Note: the PDK is modified. The flow below ran on ASAP7 with modified .lib files, in which the cells' delays, pin capacitances and power were randomly rescaled. The results are therefore not those of the original ASAP7. The other PDK files (.lef, .gds, wire RC) are unchanged.

--- src/rtl/reset_seq_unit.sv ---
// Power-on reset sequencer: qualifies PLL lock, holds all channels, then releases them one by one.
// Optional watchdog built when JX2_RESET_SEQ_WDT_EN is defined.
module reset_seq_unit #(
   parameter int unsigned NCH       = 6,
   parameter int unsigned CNT_W     = 16,
   parameter int unsigned INIT_CNT  = 16'hAA55,
   parameter int unsigned STAGE_GAP = 16,
   parameter int unsigned SW_HOLD   = 64,
   parameter int unsigned WDT_CYC   = 1 << 20
) (
   input  logic           clock,
   input  logic           reset,
   input  logic           pllLocked,
   input  logic           swReset,
   input  logic           wdtKick,
   output logic [NCH-1:0] rstOut,
   output logic           seqDone,
   output logic [1:0]     seqState,
   output logic           wdtFired
);

   localparam int unsigned IDX_W  = (NCH > 1) ? $clog2(NCH) : 1;
   localparam int unsigned GAP_W  = (STAGE_GAP > 1) ? $clog2(STAGE_GAP) : 1;
   localparam int unsigned HOLD_W = (SW_HOLD > 1) ? $clog2(SW_HOLD) : 1;

   localparam logic [CNT_W-1:0]  INIT_V    = CNT_W'(INIT_CNT);
   localparam logic [GAP_W-1:0]  GAP_LAST  = GAP_W'(STAGE_GAP - 1);
   localparam logic [HOLD_W-1:0] HOLD_LAST = HOLD_W'(SW_HOLD - 1);
   localparam logic [IDX_W-1:0]  IDX_LAST  = IDX_W'(NCH - 1);

   typedef enum logic [1:0] {
      ST_HOLD  = 2'd0,
      ST_STAGE = 2'd1,
      ST_RUN   = 2'd2,
      ST_SWRST = 2'd3
   } state_e;

   state_e            state_q, state_d;
   logic [CNT_W-1:0]  count_q, count_d;
   logic [GAP_W-1:0]  gap_q, gap_d;
   logic [IDX_W-1:0]  idx_q, idx_d;
   logic [HOLD_W-1:0] hold_q, hold_d;
   logic [NCH-1:0]    rst_out_q, rst_out_d;
   logic              seq_done_q, seq_done_d;
   logic              sync1_q, sync2_q;
   logic              lock_sync;
   logic              wdt_trip;

   assign lock_sync = sync2_q;

`ifdef JX2_RESET_SEQ_WDT_EN
   localparam int unsigned WDT_W = (WDT_CYC > 1) ? $clog2(WDT_CYC) : 1;
   localparam logic [WDT_W-1:0] WDT_LAST = WDT_W'(WDT_CYC - 1);

   logic [WDT_W-1:0] wdt_cnt_q, wdt_cnt_d;
   logic             wdt_fired_q, wdt_fired_d;

   // A kick on the timeout cycle suppresses the trip.
   assign wdt_trip = (state_q == ST_RUN) && (wdt_cnt_q == WDT_LAST) && !wdtKick;
   assign wdtFired = wdt_fired_q;
`else
   logic unused_wdt;
   assign unused_wdt = wdtKick & (WDT_CYC != 0);
   assign wdt_trip   = 1'b0;
   assign wdtFired   = 1'b0;
`endif

   // State and datapath registers; board reset clears everything on the edge.
   always_ff @(posedge clock) begin
      if (!reset) begin
         state_q     <= ST_HOLD;
         count_q     <= '0;
         gap_q       <= '0;
         idx_q       <= '0;
         hold_q      <= '0;
         rst_out_q   <= '1;
         seq_done_q  <= 1'b0;
         sync1_q     <= 1'b0;
         sync2_q     <= 1'b0;
`ifdef JX2_RESET_SEQ_WDT_EN
         wdt_cnt_q   <= '0;
         wdt_fired_q <= 1'b0;
`endif
      end else begin
         state_q     <= state_d;
         count_q     <= count_d;
         gap_q       <= gap_d;
         idx_q       <= idx_d;
         hold_q      <= hold_d;
         rst_out_q   <= rst_out_d;
         seq_done_q  <= seq_done_d;
         sync1_q     <= pllLocked;
         sync2_q     <= sync1_q;
`ifdef JX2_RESET_SEQ_WDT_EN
         wdt_cnt_q   <= wdt_cnt_d;
         wdt_fired_q <= wdt_fired_d;
`endif
      end
   end

   // Next-state and output logic.
   always_comb begin
      state_d    = state_q;
      count_d    = count_q;
      gap_d      = gap_q;
      idx_d      = idx_q;
      hold_d     = hold_q;
      rst_out_d  = rst_out_q;
      seq_done_d = seq_done_q;
`ifdef JX2_RESET_SEQ_WDT_EN
      wdt_fired_d = wdt_fired_q;
`endif

      if (state_q != ST_HOLD && !lock_sync) begin
         // Lock loss outranks software and watchdog requests.
         state_d    = ST_HOLD;
         count_d    = '0;
         gap_d      = '0;
         idx_d      = '0;
         rst_out_d  = '1;
         seq_done_d = 1'b0;
      end else begin
         case (state_q)
            ST_HOLD: begin
               rst_out_d  = '1;
               seq_done_d = 1'b0;
               if (!lock_sync) begin
                  count_d = '0;
               end else if (count_q == INIT_V) begin
                  state_d = ST_STAGE;
                  gap_d   = '0;
                  idx_d   = '0;
               end else begin
                  count_d = count_q + CNT_W'(1);
               end
            end
            ST_STAGE: begin
               if (gap_q == GAP_LAST) begin
                  gap_d = '0;
                  for (int k = 0; k < NCH; k++) begin
                     if (idx_q == IDX_W'(k)) rst_out_d[k] = 1'b0;
                  end
                  if (idx_q == IDX_LAST) begin
                     state_d = ST_RUN;
                     idx_d   = '0;
                  end else begin
                     idx_d = idx_q + IDX_W'(1);
                  end
               end else begin
                  gap_d = gap_q + GAP_W'(1);
               end
            end
            ST_RUN: begin
               rst_out_d  = '0;
               seq_done_d = 1'b1;
               if (swReset || wdt_trip) begin
                  state_d    = ST_SWRST;
                  rst_out_d  = '1;
                  seq_done_d = 1'b0;
                  gap_d      = '0;
                  hold_d     = '0;
`ifdef JX2_RESET_SEQ_WDT_EN
                  if (wdt_trip) wdt_fired_d = 1'b1;
`endif
               end
            end
            ST_SWRST: begin
               rst_out_d  = '1;
               seq_done_d = 1'b0;
               if (hold_q == HOLD_LAST) begin
                  state_d = ST_STAGE;
                  gap_d   = '0;
                  idx_d   = '0;
               end else begin
                  hold_d = hold_q + HOLD_W'(1);
               end
            end
            default: state_d = ST_HOLD;
         endcase
      end

`ifdef JX2_RESET_SEQ_WDT_EN
      // Counter only advances while staying in RUN; any exit or kick clears it.
      if (state_q == ST_RUN && state_d == ST_RUN && !wdtKick) begin
         wdt_cnt_d = wdt_cnt_q + WDT_W'(1);
      end else begin
         wdt_cnt_d = '0;
      end
`endif
   end

   assign rstOut   = rst_out_q;
   assign seqDone  = seq_done_q;
   assign seqState = state_q;

endmodule
--- config.mk ---
export PLATFORM = asap7
export DESIGN_NAME = reset_seq_unit
export DESIGN_NICKNAME = d
export VERILOG_FILES = /design/src/rtl/reset_seq_unit.sv
export SDC_FILE = /design/constraint.sdc
export NUM_CORES = 1
export LEC_CHECK = 0
export ABC_AREA = 1
export BUFFER_PORTS_ARGS = -buffer_cell BUFx4_ASAP7_75t_R
export CORE_UTILIZATION = 25
export CORNER = TC
export DETAILED_ROUTE_END_ITERATION = 12
export HOLD_SLACK_MARGIN = 5.0
export PLACE_DENSITY = 0.45
export SETUP_SLACK_MARGIN = 5.0
export SLEW_MARGIN = 20
export SYNTH_ARGS = -nofsm -noshare
export SYNTH_HDL_FRONTEND = slang
export SYNTH_SLANG_ARGS = --single-unit
export TC_NLDM_LIB_FILES = /design/modified/asap7sc7p5t_AO_RVT_TT_nldm_211120.lib /design/modified/asap7sc7p5t_INVBUF_RVT_TT_nldm_220122.lib /design/modified/asap7sc7p5t_OA_RVT_TT_nldm_211120.lib /design/modified/asap7sc7p5t_SIMPLE_RVT_TT_nldm_211120.lib /design/modified/asap7sc7p5t_SEQ_RVT_TT_nldm_220123.lib
export TNS_END_PERCENT = 50
--- constraint.sdc ---
# times in ps, capacitances in fF
create_clock -name clock -period 270 [get_ports clock]
set_input_delay 54 -clock clock [delete_from_list [all_inputs] [get_ports clock]]
set_output_delay 54 -clock clock [all_outputs]
set_load 0.5 [all_outputs]
--- asap7_excerpts/config.mk ---
# Excerpt of asap7/config.mk
# The design's config.mk overrides what is set with ?=.
export DONT_USE_CELLS          = *x1p*_ASAP7* *xp*_ASAP7*
export DONT_USE_CELLS          += SDF* ICG*
export PLACE_DENSITY ?= 0.60
export MIN_ROUTING_LAYER       ?= M2
export MIN_CLK_ROUTING_LAYER   ?= M4
export MAX_ROUTING_LAYER       ?= M7
--- asap7_excerpts/tech.lef ---
# Excerpt of asap7/lef/asap7_tech_1x_201209.lef
LAYER M2
  TYPE ROUTING ;
  DIRECTION HORIZONTAL ;
  WIDTH 0.018 ;
  PITCH 0.045 0.036 ;
END M2
LAYER M3
  TYPE ROUTING ;
  DIRECTION VERTICAL ;
  PITCH 0.036 ;
  WIDTH 0.018 ;
END M3
LAYER M4
  TYPE ROUTING ;
  DIRECTION HORIZONTAL ;
  PITCH 0.048 ;
  WIDTH 0.024 ;
END M4
LAYER M5
  TYPE ROUTING ;
  DIRECTION VERTICAL ;
  PITCH 0.048 ;
  WIDTH 0.024 ;
END M5
LAYER M6
  TYPE ROUTING ;
  DIRECTION HORIZONTAL ;
  PITCH 0.064 ;
  WIDTH 0.032 ;
END M6
LAYER M7
  TYPE ROUTING ;
  DIRECTION VERTICAL ;
  PITCH 0.064 ;
  WIDTH 0.032 ;
  TYPE ROUTING ;
  DIRECTION VERTICAL ;
END M7
# Excerpt of asap7/lef/asap7sc7p5t_28_R_1x_220121a.lef
SITE asap7sc7p5t
  CLASS CORE ;
  SIZE 0.054 BY 0.270 ;
END asap7sc7p5t
--- asap7_excerpts/setRC.tcl ---
# Excerpt of asap7/setRC.tcl
# kohm/um and fF/um, for estimates until the routed wires are extracted.
set_layer_rc -layer M2 -resistance 4.62311E-02 -capacitance 1.84542E-01
set_layer_rc -layer M3 -resistance 3.63251E-02 -capacitance 1.53955E-01
set_layer_rc -layer M4 -resistance 2.03083E-02 -capacitance 1.89434E-01
set_layer_rc -layer M5 -resistance 1.93005E-02 -capacitance 1.71593E-01
set_layer_rc -layer M6 -resistance 1.18619E-02 -capacitance 1.76146E-01
set_layer_rc -layer M7 -resistance 1.25311E-02 -capacitance 1.47030E-01
set_wire_rc -signal -resistance 3.23151E-02 -capacitance 1.73323E-01
set_wire_rc -clock -resistance 5.13971E-02 -capacitance 1.44549E-01
--- asap7_excerpts/modified/cells.lib ---
/* modified .lib: these are not the original PDK's values */
/* An excerpt, not the whole library; the values are the modified ones that the flow read. It holds,
   for a selection of cell families, the type with the most total area after synthesis of the first
   run. It also covers part of the worst setup path after synthesis of the first run. Some of that
   path's arcs have their delay table, with only the index points near the path's slews and loads.
   The other tables are samples, cut to their first index points. Units and nominal conditions, the
   same in each file, are given once. Other cells, attributes and tables are omitted. */
/* /design/modified/asap7sc7p5t_AO_RVT_TT_nldm_211120.lib (modified) */
library (asap7sc7p5t_AO_RVT_TT_nldm_211120) {
  delay_model : table_lookup;
  capacitive_load_unit (1,ff);
  leakage_power_unit : "1pW";
  time_unit : "1ps";
  voltage_unit : "1V";
  nom_voltage : 0.7;
  lu_table_template (delay_template_7x7_x1) {
    variable_1 : input_net_transition;
    variable_2 : total_output_net_capacitance;
  }
  cell (AOI21x1_ASAP7_75t_R) {
    area : 0.11664;
    leakage_power () {
      value : 92.6801;
    }
    pin (Y) {
      direction : output;
      function : "(!A1 * !B) + (!A2 * !B)";
      timing () {
        related_pin : "A1";
        timing_sense : negative_unate;
        timing_type : combinational;
        cell_rise (delay_template_7x7_x1) {
          index_1 ("5, 10");
          index_2 ("0.36, 0.72");
          values ( \
            "9.12863, 10.8358", \
            "10.522, 12.213" \
          );
        }
      }
    }
    pin (A1) {
      direction : input;
      capacitance : 1.1904;
    }
    pin (A2) {
      direction : input;
      capacitance : 1.03072;
    }
    pin (B) {
      direction : input;
      capacitance : 1.21378;
    }
  }
}
/* /design/modified/asap7sc7p5t_INVBUF_RVT_TT_nldm_220122.lib (modified) */
library (asap7sc7p5t_INVBUF_RVT_TT_nldm_211120) {
  lu_table_template (delay_template_7x7_x1) {
    variable_1 : input_net_transition;
    variable_2 : total_output_net_capacitance;
  }
  power_lut_template (power_template_7x7_x1) {
    variable_1 : input_transition_time;
    variable_2 : total_output_net_capacitance;
  }
  cell (BUFx12f_ASAP7_75t_R) {
    area : 0.26244;
    pin (Y) {
      direction : output;
      function : "A";
      timing () {
        related_pin : "A";
        timing_sense : positive_unate;
        timing_type : combinational;
        cell_rise (delay_template_7x7_x1) {
          index_1 ("10, 20, 40");
          index_2 ("5.76, 11.52");
          values ( \
            "16.2826, 18.7651", \
            "19.3862, 21.8569", \
            "24.0595, 26.5943" \
          );
        }
      }
    }
    pin (A) {
      direction : input;
      capacitance : 1.96802;
    }
  }
  cell (BUFx6f_ASAP7_75t_R) {
    area : 0.1458;
    leakage_power () {
      value : 270.12;
    }
    pin (Y) {
      direction : output;
      function : "A";
    }
    pin (A) {
      direction : input;
      capacitance : 1.01041;
    }
  }
  cell (INVx1_ASAP7_75t_R) {
    area : 0.04374;
    leakage_power () {
      value : 32.7416;
    }
    pin (Y) {
      direction : output;
      function : "!A";
      internal_power () {
        related_pin : "A";
        rise_power (power_template_7x7_x1) {
          index_1 ("5, 10");
          index_2 ("0.72, 1.44");
          values ( \
            "0.154402, 0.158441", \
            "0.147621, 0.151432" \
          );
        }
      }
    }
    pin (A) {
      direction : input;
      capacitance : 0.675722;
    }
  }
  cell (INVx2_ASAP7_75t_R) {
    area : 0.05832;
    pin (Y) {
      direction : output;
      function : "!A";
      timing () {
        related_pin : "A";
        timing_sense : negative_unate;
        timing_type : combinational;
        cell_rise (delay_template_7x7_x1) {
          index_1 ("10, 20");
          index_2 ("1.44, 2.88");
          values ( \
            "6.87186, 9.28554", \
            "9.18868, 12.2999" \
          );
        }
      }
    }
    pin (A) {
      direction : input;
      capacitance : 1.30016;
    }
  }
}
/* /design/modified/asap7sc7p5t_OA_RVT_TT_nldm_211120.lib (modified) */
library (asap7sc7p5t_OA_RVT_TT_nldm_211120) {
  lu_table_template (delay_template_7x7_x1) {
    variable_1 : input_net_transition;
    variable_2 : total_output_net_capacitance;
  }
  cell (OAI21x1_ASAP7_75t_R) {
    area : 0.11664;
    leakage_power () {
      value : 92.4561;
    }
    pin (Y) {
      direction : output;
      function : "(!A1 * !A2) + (!B)";
      timing () {
        related_pin : "A1";
        timing_sense : negative_unate;
        timing_type : combinational;
        cell_rise (delay_template_7x7_x1) {
          index_1 ("5, 10");
          index_2 ("0.72, 1.44");
          values ( \
            "12.2946, 15.6859", \
            "14.0998, 17.5251" \
          );
        }
      }
    }
    pin (A1) {
      direction : input;
      capacitance : 1.25701;
    }
    pin (A2) {
      direction : input;
      capacitance : 1.07632;
    }
    pin (B) {
      direction : input;
      capacitance : 1.41328;
    }
  }
}
/* /design/modified/asap7sc7p5t_SIMPLE_RVT_TT_nldm_211120.lib (modified) */
library (asap7sc7p5t_SIMPLE_RVT_TT_nldm_211120) {
  lu_table_template (delay_template_7x7_x1) {
    variable_1 : input_net_transition;
    variable_2 : total_output_net_capacitance;
  }
  power_lut_template (power_template_7x7_x1) {
    variable_1 : input_transition_time;
    variable_2 : total_output_net_capacitance;
  }
  cell (AND3x1_ASAP7_75t_R) {
    area : 0.08748;
    leakage_power () {
      value : 83.6308;
    }
    pin (Y) {
      direction : output;
      function : "(A * B * C)";
      timing () {
        related_pin : "A";
        timing_sense : positive_unate;
        timing_type : combinational;
        cell_rise (delay_template_7x7_x1) {
          index_1 ("5, 10");
          index_2 ("0.72, 1.44");
          values ( \
            "28.4742, 33.3913", \
            "30.1587, 35.1373" \
          );
        }
      }
    }
    pin (A) {
      direction : input;
      capacitance : 0.60155;
    }
    pin (B) {
      direction : input;
      capacitance : 0.564075;
    }
    pin (C) {
      direction : input;
      capacitance : 0.563336;
    }
  }
  cell (NAND2x1_ASAP7_75t_R) {
    area : 0.08748;
    leakage_power () {
      value : 91.2355;
    }
    pin (Y) {
      direction : output;
      function : "(!A) + (!B)";
      timing () {
        related_pin : "B";
        timing_sense : negative_unate;
        timing_type : combinational;
        cell_rise (delay_template_7x7_x1) {
          index_1 ("10, 20");
          index_2 ("0.72, 1.44");
          values ( \
            "8.53608, 11.0616", \
            "11.1791, 14.0951" \
          );
        }
      }
      internal_power () {
        related_pin : "B";
        rise_power (power_template_7x7_x1) {
          index_1 ("5, 10");
          index_2 ("0.72, 1.44");
          values ( \
            "0.190017, 0.197576", \
            "0.182542, 0.188464" \
          );
        }
      }
    }
    pin (A) {
      direction : input;
      capacitance : 0.81195;
    }
    pin (B) {
      direction : input;
      capacitance : 0.812071;
    }
  }
  cell (NOR2x1_ASAP7_75t_R) {
    area : 0.08748;
    leakage_power () {
      value : 52.5202;
    }
    pin (Y) {
      direction : output;
      function : "(!A * !B)";
      timing () {
        related_pin : "A";
        timing_sense : negative_unate;
        timing_type : combinational;
        cell_fall (delay_template_7x7_x1) {
          index_1 ("10, 20, 40");
          index_2 ("0.72, 1.44");
          values ( \
            "14.252, 17.611", \
            "18.579, 22.3404", \
            "24.6285, 29.9063" \
          );
        }
      }
    }
    pin (A) {
      direction : input;
      capacitance : 0.771047;
    }
    pin (B) {
      direction : input;
      capacitance : 0.783229;
    }
  }
  cell (OR3x1_ASAP7_75t_R) {
    area : 0.08748;
    leakage_power () {
      value : 79.0292;
    }
    pin (Y) {
      direction : output;
      function : "(A) + (B) + (C)";
      timing () {
        related_pin : "A";
        timing_sense : positive_unate;
        timing_type : combinational;
        cell_rise (delay_template_7x7_x1) {
          index_1 ("5, 10, 20");
          index_2 ("0.72, 1.44, 2.88");
          values ( \
            "14.103, 17.3469, 23.5115", \
            "15.8792, 19.117, 25.2914", \
            "18.9267, 22.1723, 28.3535" \
          );
        }
      }
    }
    pin (A) {
      direction : input;
      capacitance : 0.65066;
    }
    pin (B) {
      direction : input;
      capacitance : 0.608368;
    }
    pin (C) {
      direction : input;
      capacitance : 0.608683;
    }
  }
  cell (TIELOx1_ASAP7_75t_R) {
    area : 0.04374;
    leakage_power () {
      value : 0.745015;
    }
    pin (L) {
      direction : output;
      function : "0";
    }
  }
  cell (XOR2x2_ASAP7_75t_R) {
    area : 0.16038;
    leakage_power () {
      value : 124.433;
    }
    pin (Y) {
      direction : output;
      function : "(A * !B) + (!A * B)";
      timing () {
        related_pin : "A";
        timing_sense : positive_unate;
        timing_type : combinational;
        when : "!B";
        cell_rise (delay_template_7x7_x1) {
          index_1 ("5, 10");
          index_2 ("1.44, 2.88, 5.76");
          values ( \
            "19.7097, 23.0524, 28.7812", \
            "20.7419, 24.0823, 29.811" \
          );
        }
      }
    }
    pin (A) {
      direction : input;
      capacitance : 0.73667;
    }
    pin (B) {
      direction : input;
      capacitance : 0.777625;
    }
  }
}
/* /design/modified/asap7sc7p5t_SEQ_RVT_TT_nldm_220123.lib (modified) */
library (asap7sc7p5t_SEQ_RVT_TT_nldm_220123) {
  lu_table_template (delay_template_7x7) {
    variable_1 : input_net_transition;
    variable_2 : total_output_net_capacitance;
  }
  power_lut_template (passive_power_template_7x1) {
    variable_1 : input_transition_time;
  }
  cell (DFFHQNx1_ASAP7_75t_R) {
    area : 0.2916;
    leakage_power () {
      value : 105.679;
    }
    pin (QN) {
      direction : output;
      function : "IQN";
      timing () {
        related_pin : "CLK";
        timing_sense : non_unate;
        timing_type : rising_edge;
        cell_rise (delay_template_7x7) {
          index_1 ("5, 10");
          index_2 ("2.88, 5.76, 11.52");
          values ( \
            "60.2918, 73.7325, 97.6036", \
            "62.0421, 75.4809, 99.3521" \
          );
        }
      }
    }
    pin (CLK) {
      direction : input;
      capacitance : 0.50322;
      internal_power () {
        when : "(!D * !QN)";
        fall_power (passive_power_template_7x1) {
          index_1 ("5, 10");
          values ( \
            "0.74025, 0.735822" \
          );
        }
      }
    }
    pin (D) {
      direction : input;
      capacitance : 0.592351;
    }
    ff (IQN,IQNN) {
      clocked_on : "CLK";
      next_state : "!D";
    }
  }
}
# results with the modified .lib
# After elaboration in Yosys (flattened, before gate mapping)

Index checks and enable logic that the tools add are counted.

Register bits: 40
Input bits: 5
Output and inout port bits: 10
Logic and storage cells: 100

$add $sub $neg: 4
Eq/ne operators: 24
Muxes and demuxes: 35
Bitwise operators: 2
Reductions and logical operators: 21

Operators by type and width:

| cell                  | number |
|---|---|
| $mux 16               | 2 |
| $ne 2x2->1 const B    | 13 |
| $mux 6                | 4 |
| $mux 4                | 5 |
| $pmux 6 s3            | 1 |
| $add 16x1->16 const B | 1 |
| $eq 16x16->1 const B  | 1 |
| $pmux 4 s4            | 1 |
| $mux 3                | 5 |
| $reduce_and 2->1      | 7 |
| $mux 2                | 6 |
| $pmux 6 s2            | 1 |
| $pmux 3 s3            | 1 |
| $pmux 2 s4            | 1 |
| $reduce_and 4->1      | 2 |
| $mux 1                | 7 |
| $add 6x1->6 const B   | 1 |
| $eq 3x2->1 const B    | 2 |
| $eq 3x3->1 const B    | 2 |
| $eq 6x6->1 const B    | 1 |
| $reduce_and 6->1      | 1 |
| $reduce_bool 2->1     | 3 |
| $reduce_and 5->1      | 1 |
| $add 4x1->4 const B   | 1 |
| 13 further kinds      | 16 |

# Depth between registers and ports, before layout

Gate-level depths: netlist of the first run.

Word-level depth: 4
Mapped depth: 13
Depth with buffers taken out: 13

# Worst setup path after synthesis of the first run

OpenSTA, ideal clock, no wires.

Path kind: reg2reg
From: register sync2_q (netlist: lock_sync)
To: register count_q[9]
Library setup time: 14.2 ps
Data arrival time: 227.5 ps
Required time: 255.8 ps
Slack: 28.3 ps
Stages on the path, launching flop included: 12
Path buffers: 1
Period minus slack after synthesis: 241.7 ps
Cell sequence: DFFHQNx1 INVx2 NAND3x1 NOR2x1 NAND3x1 NAND2x2 INVx4 BUFx12f NAND3x1 NAND2x1 NAND3x1 INVx2

Cells in the longest elaborated chain, start to end: 3
Elaborated cells between the ends (all ways): 6
Classes of those cells: 1 x eq/ne; 1 x mux; 4 x reduce/logical

Ends and longest elaborated chain:

| element                   | line | text |
|---|---|---|
| start: declaration        | 45   | `logic sync1_q, sync2_q;` |
| start signal: assignment  | 93   | `sync2_q <= sync1_q;` |
| $logic_not 1->1           | n/a  |  |
| $logic_and 1x1->1         | 114  | `if (state_q != ST_HOLD && !lock_sync) begin` |
| $reduce_or 2->1 (no line) | n/a  |  |
| end signal: assignment    | 86   | `count_q <= count_d;` |
| end: declaration          | 39   | `logic [CNT_W-1:0] count_q, count_d;` |

Several ways; a longest one is shown, not always the timed one.
A chain may end at the register's enable or synchronous reset.

# Final worst setup path of the first run

From: register count_q[2]
To: register count_q[15]

Cells in the longest elaborated chain, start to end: 3
Elaborated cells between the ends (all ways): 6
Classes of those cells: 1 x add/sub; 2 x eq/ne; 2 x mux; 1 x reduce/logical

Ends and longest elaborated chain:

| element                                              | line |
|---|---|
| $add 16x1->16 / $eq 16x16->1 (equally long branches) | 134, 129 |
| $mux 16 / $ne 2x2->1 (equally long branches)         | n/a |
| $mux 16 / $reduce_and 2->1 (equally long branches)   | n/a |

Several ways; a longest one is shown, not always the timed one. The select of a mux whose other input is x is not followed.

# Use of the excerpt's cells after synthesis of the first run

Cells by type:

| cell                          | number | area (µm²) |
|---|---|---|
| DFFHQNx1                      | 40     | 11.664 |
| NAND2x1                       | 72     | 6.299 |
| INVx1                         | 63     | 2.756 |
| AOI21x1                       | 22     | 2.566 |
| OR3x1                         | 15     | 1.312 |
| NOR2x1                        | 14     | 1.225 |
| XOR2x2                        | 6      | 0.962 |
| OAI21x1                       | 6      | 0.700 |
| BUFx6f                        | 3      | 0.437 |
| INVx2                         | 7      | 0.408 |
| BUFx12f                       | 1      | 0.262 |
| AND3x1                        | 1      | 0.087 |
| TIELOx1                       | 1      | 0.044 |
| types not in the excerpt (13) | 88     | 11.008 |
| total                         | 339    | 39.730 |

# Cell delays on the worst setup path before layout of the first run

OpenSTA, ideal clock, no wires.

Path kind: reg2reg
Clock arrival at the launching flip-flop: 0.0 ps

Arc by arc:

| cell     | arc       | edge in and out | slew at the input (ps) | fanout | load capacitance (fF) | arc delay (ps) | output arrival (ps) |
|---|---|---|---|---|---|---|---|
| DFFHQNx1 | CLK to QN | rise to rise    | 0.0                    | 3      | 3.12                  | 59.7           | 59.7 |
| INVx2    | A to Y    | rise to fall    | 39.6                   | 8      | 7.36                  | 22.4           | 82.1 |
| NAND3x1  | B to Y    | fall to rise    | 26.7                   | 1      | 0.74                  | 16.5           | 98.6 |
| NOR2x1   | A to Y    | rise to fall    | 17.3                   | 1      | 1.06                  | 19.1           | 117.8 |
| NAND3x1  | A to Y    | fall to rise    | 19.7                   | 3      | 2.86                  | 20.0           | 137.7 |
| NAND2x2  | B to Y    | rise to fall    | 31.7                   | 7      | 7.87                  | 20.5           | 158.2 |
| INVx4    | A to Y    | fall to rise    | 26.8                   | 6      | 6.06                  | 14.2           | 172.4 |
| BUFx12f  | A to Y    | rise to rise    | 16.5                   | 10     | 10.26                 | 20.2           | 192.6 |
| NAND3x1  | A to Y    | rise to fall    | 12.5                   | 1      | 0.81                  | 7.8            | 200.4 |
| NAND2x1  | B to Y    | fall to rise    | 11.0                   | 1      | 1.06                  | 10.0           | 210.5 |
| NAND3x1  | A to Y    | rise to fall    | 17.8                   | 1      | 1.30                  | 10.2           | 220.7 |
| INVx2    | A to Y    | fall to rise    | 17.2                   | 1      | 0.59                  | 6.8            | 227.5 |

Data arrival time: 227.5 ps
Required time: 255.8 ps
Slack: 28.3 ps

# results with the modified .lib
==> results.md, run 1 <==
- The global routing usage summed across all routing layers is around 4.2%.
- The clock latency at the later pin of the worst-skew pair is approximately 56 ps.
- The most prevalent standard cell on the critical path is NAND2x1.
- After Yosys synthesis, and, or, nand and nor cells account for 41.4% of the synthesized area.
- The average footprint of a synthesized cell is roughly 0.12 um^2.
- Ranked by total cell area, the synthesized netlist is headed by DFFHQNx1 (29%), NAND2x1 (16%), NAND3x1 (13%).
- The combinational family with the most area after synthesis is simple AND/OR/NAND/NOR gates.
- The setup total negative slack is 0 ps.
- The transition time at the pin with the least slew margin is ~72 ps.
- The count of nets left with antenna violations once routing finished came out at 0.
- The number of primary I/O pins is 15.
- TritonCTS built the clock tree.
- The die span in x is ~15 um.
- On the final layout, the worst hold slack is 17.4 ps.
- The detailed placer's ending HPWL is roughly 530 um.
- From bottom edge to top edge, the die measures approximately 15 um.
- The number of vias per cell after detailed routing is 5.41.
- The total grt overflow is 0.
- The congestion estimate from routability-driven global placement came to 0.512.
- The net switching share of the total power is roughly 28%.
- The critical path startpoint category is a flop.
- The number of diodes is 0.
- Combinational logic is responsible for a little over a quarter of the overall power.
- The count of routing violations after the opening detailed-route iteration is 39.
- Row generation in the floorplan step produced 46 rows.
- After clock tree synthesis, the flow added hold-fix buffers numbering 0.
- The floorplan step defined a die boundary enclosing about 210 um^2.
- The synthesis warning total is 1.
- The area inside the core boundary is 156 um^2.
- The post-synthesis xor/xnor area fraction is 2.42%.
- The area share of the largest cell type after synthesis is 29.4%.
- The required time at the worst-slack endpoint is about 310 ps.
- Setup repair after global routing could not meet its margin everywhere.
- The number of nets in the synthesized netlist is 344.
- Of the total power, the clock network draws between 20% and 30%.
- Of the total synthesized cell area, the portion taken by full adders, half adders and majority gates is 0%.
- The area fraction in compound gates after synthesis is ~15%.
- In this run the worst path has a maximum fanout of 5.
- The clock period could shrink to around 250 ps.
- The max capacitance violation total is 0.
- After detailed routing, the number of remaining DRC violations is 0.
- For the final database, setup skew stands at 3.96 ps.
- The via count of the first global-routing pass came to around 2500.
- The path category of the worst min-delay check is primary input to flop.
- Among all flip-flop cells after synthesis, the most frequent one is DFFHQNx1.
- The average routed wire per standard cell is 1.42 um.
- The routed layout has 2575 vias.
- The mapped netlist covers between 30 and 40 um^2.
- The number of hold violations in the final report is 0.
- Power spread over the standard cell area amounts to between 10000 and 15000 mW/mm^2.
- The clock sink count is 40.
- The number of synthesized register bits is 40.
- The count of pins over their slew limit is 0.
- By count the netlist is led by NAND2x1 (72), INVx1 (63), DFFHQNx1 (40).
- The relative max-transition margin is 77.6%.
- The flow ran to the end, and the final reports show no timing, DRC or antenna violations.
- The number of cells in the finished layout apart from fillers is ~480.
- Entering global routing, the biggest net connects 14 pins.
- Yosys instantiated no cell more often than NAND2x1.
- The kind of critical path is flop to flop.
- Synthesis produced approximately 340 cells.
- Counting the fill cells in the layout gives around 760.
- Clock tree synthesis selected as its root buffer the cell BUFx4.
- The synthesized netlist contains 26 unique library cells.
- In the finished design, the share of the clock period the worst path needs comes to a little over nine tenths.
- The register share of total power is 46.5%.
- The post-route netlist has 23.7% of its cells at a drive strength greater than 1.
- The count of port buffers added during placement is 12.
- The layout-stage area growth over the synthesis result is 17.9%.
- The number of iterations in the first detailed-routing pass is 2.
- The final wirelength is 674 um.
- Clock tree synthesis inserted a total of 5 buffers.
- After clock tree synthesis, the clock-pin slew on the worst setup and hold paths is approximately 26 ps.
- Among all stages on the critical path, the largest delay is contributed by DFFHQNx1.
- The maximum frequency from static timing analysis is ~3900 MHz.
- CTS built an H-tree with a depth of 2.
- STA classifies the critical path endpoint as a flop.
- Internal power comes to 416 uW.
- The first global-routing pass estimated approximately 1200 um of wire.
- The leakage component of the power is 29.8 nW.
- The largest stage delay on the critical path is approximately 73 ps.
- The buffer depth of the longest clock path is 2.
- The footprint of the multi-input gates is between 20 and 25 um^2.
- Setup violations remaining at the end of the flow were counted as 0.
- The number of nets at the end of the flow is between 300 and 400.
- The worst-case IR drop observed on VDD is 3.55 mV.
- The instance count after placement with tap cells included is 463.
- The signal on the critical path passes through NOR2x2 -> NAND3x1 -> NOR2x2 -> NAND2x1 -> NAND2x1 -> NAND2x1 -> NAND3x1 -> AOI21x1.
- Summing the sequential cell areas from Yosys gives 29.4% of the chip area.
- For this design the total switching power over the nets is 161 uW.
- Across the whole layout, storage elements account for 11.7 um^2.
- The share of flip-flops with an asynchronous set or reset is 0%.
- The arrival time reported for the critical path endpoint is between 200 and 300 ps.
- The starting utilization of the core area is roughly 26%.
- DFFHQNx1 takes more of the synthesized area than any other cell.
-- metrics by stage --
| stage | util [%] | power [mW] | setup WS (ps) | area, um^2 |
|---|---|---|---|---|
| 2_1_floorplan | - | 0.387 | 28.3 | 39.7 |
| 6_report | 30.1 | 0.577 | 16.5 | 46.9 |
| 5_1_grt | 30.1 | 0.597 | 2.92 | 46.9 |
| 4_1_cts | 29.8 | 0.578 | 8.93 | 46.4 |
| 3_5_place_dp | 29.1 | 0.426 | 11.3 | 45.2 |
| 3_3_place_gp | 29.1 | 0.426 | 11.1 | 45.2 |
-- worst paths after layout --
check,start,to,slack (ps),cells past startpoint
worst min-delay path,pllLocked,sync1_q,17,3
worst min register to register,count_q[10],count_q[10],60,1
worst max-delay path,count_q[2],count_q[15],17,8
worst max register to register,count_q[2],count_q[15],17,8
-- worst max-delay path: cells and delay by family (launching register included) --
kind / cells / cell delay, ps
compound gates: 1 / 14
simple gates: 7 / 154
flops: 1 / 73
-- flip-flops by register name (all words and copies together) (netlist names), 2 cells and up --
register,cells
idx_q,3
count_q,16
rstOut,6
hold_q,6
gap_q,4
seqState,2
-- power groups by stage --
| stage | logic [mW] | registers (mW) | clock network (mW) |
|---|---|---|---|
| detailed placement | 0.148 | 0.278 | 0 |
| global placement | 0.148 | 0.278 | 0 |
| floorplan | 0.112 | 0.275 | 0 |
| finish | 0.151 | 0.268 | 0.157 |
| global route | 0.161 | 0.269 | 0.167 |
| CTS | 0.148 | 0.268 | 0.162 |
-- timing repair --
action	CTS	global route
setup endpoints to repair	0	16
endpoints found under the hold margin	0	0
gates resized for setup	0	1
setup buffers	0	5
-- final cells by class --
class	count	area share, %
clock buffer	7	2.33
clock inverter	1	0.218
inverter	74	7.44
multi-input combinational	214	49.9
sequential	40	24.9
tap	92	5.72
tie	1	0.0933
timing repair buffer	47	9.40
-- placed cells by master, fill, tap and decap left out, drive strengths merged, types with 6 or more instances in the layout --
cell type,n
NAND3,33
INV,75
OAI21,6
DFFHQN,40
AO21,22
NAND2,76
AOI21,22
BUF,54
XOR2,6
OR3,15
NOR2,20
OA21,6
-- cell families after synthesis --
| family | Yosys count |
|---|---|
| buf+inv | 84 |
| xor+xnor | 6 |
| simple gates | 151 |
| compound gates | 57 |
| flops | 40 |
| other cells | 1 |
-- metal layers --
layer	vias to the layer above	GRT usage [%]	wire (um)
M1	1130	-	-
M7	-	0	0
M3	51	7.99	311
M4	18	1.29	28
M2	1376	10.0	318
M5	0	1.36	16
M6	0	0	0
(Power assumes the default switching activity.)
==> inputs of run 2 (changes only) <==
==> constraint.sdc (replaced) <==
# times in ps, capacitances in fF
create_clock -name clock -period 300 [get_ports clock]
set_input_delay 60 -clock clock [delete_from_list [all_inputs] [get_ports clock]]
set_output_delay 60 -clock clock [all_outputs]
set_load 0.5 [all_outputs]
# results with the modified .lib
==> run 2 against run 1 <==
Effect of this change:
- combinational power is 21% lower
- sequential share of layout area rose by 1.2 points
- non-clock buffer count down 25
- utilization fell by 1.5 points
- global-route usage barely moved
- clock power is 6% lower
- sequential power is 9.7% lower
- worst hold slack better by 4.7 ps
- register-to-register slack improved by 18 ps
- count of clock-buffer cells in the layout increased by 1
- largest cell class unchanged
==> results.md, run 2 (synthesis gave the netlist of run 1 again) <==
- The top cell types in the final layout, fill and taps aside, are NAND2x1 (72), INVx1 (63), DFFHQNx1 (40), NAND3x1 (33).
- The register share of total power was 47.6% (+1.1 points).
- The via count of the first global-routing pass is 2498 (-0.83%).
- The leakage component of the power is 26.6 nW (-11%).
- By startpoint and endpoint, the worst setup path is classified as flop to flop.
- The detailed-route via count is 2457 (-4.6%).
- The critical path startpoint category is a flop.
- The largest clock skew in the final design is 3.93 ps (-0.0300 ps).
- The area inside the core boundary is 156 um^2 (unchanged).
- The relative max-transition margin is 74.5% (-3.1 points).
- The clock share of power came to 28.9% (+1.6 points).
- The period utilization came to 88.6% (-5.3 points).
- Setup repair after global routing left no endpoint under its margin.
- From synthesis to final layout, the design area changed by 12.2%.
- The endpoint identified for the worst register-to-register timing path is hold_q[1].
- The TritonCTS clock tree is done.
- The DRC violation count after routing is 0 (unchanged).
- The worst setup path is captured at a flop.
- The arrival time reported for the critical path endpoint was 317 ps (+20 ps).
- The first-pass GRT wire length is 1160 um (+0.52%).
- The clock latency at the later pin of the worst-skew pair came to 56 ps (about the same).
- The count of routing violations after the opening detailed-route iteration is 37 (-5.1%).
- The global routing usage summed across all routing layers is 4.24% (about the same).
- The worst setup slack after placement was 34.8 ps (+23.5 ps).
- The cell area power density is 11400 mW/mm^2 (-7.4%).
- The clock period minus final worst setup slack is 266 ps (+12.3 ps).
- The number of hold violations in the final report came to 0 (unchanged).
- The hold-critical path endpoint is sync1_q.
- The count of port buffers added during placement is 12 (unchanged).
- The number of iterations in the first detailed-routing pass is 2 (unchanged).
- The library cell used most frequently in the layout, excluding fill and tap cells, is NAND2x1.
- The routability congestion estimate is 0.524 (+2.5%).
- The number of diodes is 0 (unchanged).
- The total grt overflow is 0 (unchanged).
- The total setup buffers inserted after CTS came to 0 (unchanged).
- The area of the die is 213 um^2 (unchanged).
- The number of hold buffers added after CTS was 0 (unchanged).
- The maximum frequency from static timing analysis is 3760 MHz (-4.6%).
- The launch instance of the worst min-delay path is pllLocked.
- The transition time at the pin with the least slew margin is 81.6 ps (+9.80 ps).
- The y dimension of the die came to 14.6 um (unchanged).
- The number of rows created at floorplan came to 46 (unchanged).
- The buffer depth of the longest clock path is 2 (unchanged).
- The maximum number of pins on one net before global-route repair is 16 (+2).
- The quantity of gates resized following cts is 0 (unchanged).
- The most flop-heavy register is count_q.
- The setup total negative slack is 0 ps (unchanged).
- The fraction of final layout cells sized beyond drive strength 1 was 18.1% (-5.6 points).
- The die span in x was 14.6 um (unchanged).
- The number of nets at the end of the flow was 363 (-6.4%).
- The number of clock buffers inserted by TritonCTS is 5 (unchanged).
- The portion of total power attributed to combinational logic came to 23.5% (-2.7 points).
- The switching power was 140 uW (-13%).
- The depth of the most critical reg-to-reg path is 6 (-2).
- The average routed wire per standard cell came to 1.49 um (+4.9%).
- The number of H-tree levels came to 2 (unchanged).
- The maximum fanout along the worst path came to 6 (+1).
- The number of antenna-violating nets in the routed design is 0 (unchanged).
- The number of stages on the worst hold path is 3 (unchanged).
- The reg-to-reg startpoint is seqState[1].
- The run finished with clean final reports.
- The clock root buffer is BUFx4.
- The total internal power is 368 uW (-12%).
- The max capacitance violation total came to 0 (unchanged).
- The path category of the worst min-delay check is primary input to flop.
- The register-to-register setup slack was 34 ps (+18 ps).
- The clock sink count was 40 (unchanged).
- The final wirelength is 670 um (-0.59%).
- The net switching share of the total power was 27.6% (-0.24 points).
- The starting utilization of the core area is 25.5% (unchanged).
- The final setup violation count was 0 (unchanged).
- The critical path starts at seqState[1].
- The number of flip-flops under the largest register name came to 16 (unchanged).
- The required time at the worst-slack endpoint is 352 ps (+38 ps).
- The number of primary I/O pins is 15 (unchanged).
- The number of vias per cell after detailed routing was 5.45 (+0.71%).
- The detailed placer's ending HPWL came to 517 um (-2.7%).
- The worst IR drop on VDD is 2.26 mV (-36%).
- The slack of the critical path is 34.3 ps (+17.7 ps).
- The clock-pin slew on the worst setup and hold paths is 26 ps (about the same).
- The count of pins over their slew limit is 0 (unchanged).
## run 2: power by group through the flow
stage	clock, mW	sequential [mW]	combinational [mW]
final	0.147	0.242	0.120
after global routing	0.155	0.243	0.128
after CTS	0.150	0.242	0.122
after detailed placement	0	0.251	0.122
after global placement	0	0.251	0.121
after floorplan	0	0.247	0.101
## run 2: per-stage QoR
| step | util, % | area, um^2 | power, mW | hold WS, ps | std cells |
|---|---|---|---|---|---|
| finish | 28.7 | 44.6 | 0.508 | 22.2 | 451 |
| global route | 28.7 | 44.6 | 0.526 | 19.3 | 451 |
| detailed placement | 27.9 | 43.3 | 0.373 | 61.8 | 443 |
| global placement | 27.9 | 43.3 | 0.372 | 61.5 | 443 |
| floorplan | - | 39.7 | 0.349 | 57.6 | 339 |
| CTS | 28.7 | 44.6 | 0.514 | 20.4 | 451 |
## run 2: worst max-delay path by stage
stage,end,slack (ps),depth (start not counted)
global route,count_q[11],16,9
detailed placement,count_q[11],35,9
CTS,hold_q[1],33,6
global placement,count_q[4],35,11
finish,hold_q[1],34,6
floorplan,count_q[9],58,11
## run 2: layout make-up
cell class | count | area (um^2)
Tap cell | 92 | 2.68
Inverter | 74 | 3.48
Multi-Input combinational cell | 214 | 23.4
Fill cell | 741 | 111
Timing Repair Buffer | 22 | 2.10
Tie cell | 1 | 0.0437
Sequential cell | 40 | 11.7
Clock buffer | 8 | 1.24
## run 2: worst max-delay path, stage by stage (launching register included)
cell and delay, ps:
DFFHQNx1 88, NOR2x2 53, INVx2 27, OA21x2 48
INVx2 17, NAND2x1 13, AOI21x1 13
## run 2: routing by layer
layer / routed length (um) / global-route usage [%] / share of wire, % / up-vias
M7: 0 / 0 / 0 / -
M4: 26 / 1.63 / 3.9 / 19
M6: 0 / 0 / 0 / 0
M3: 321 / 8.24 / 48 / 41
M5: 14 / 1.03 / 2.1 / 0
M1: - / - / - / 1080
M2: 308 / 9.71 / 46 / 1317
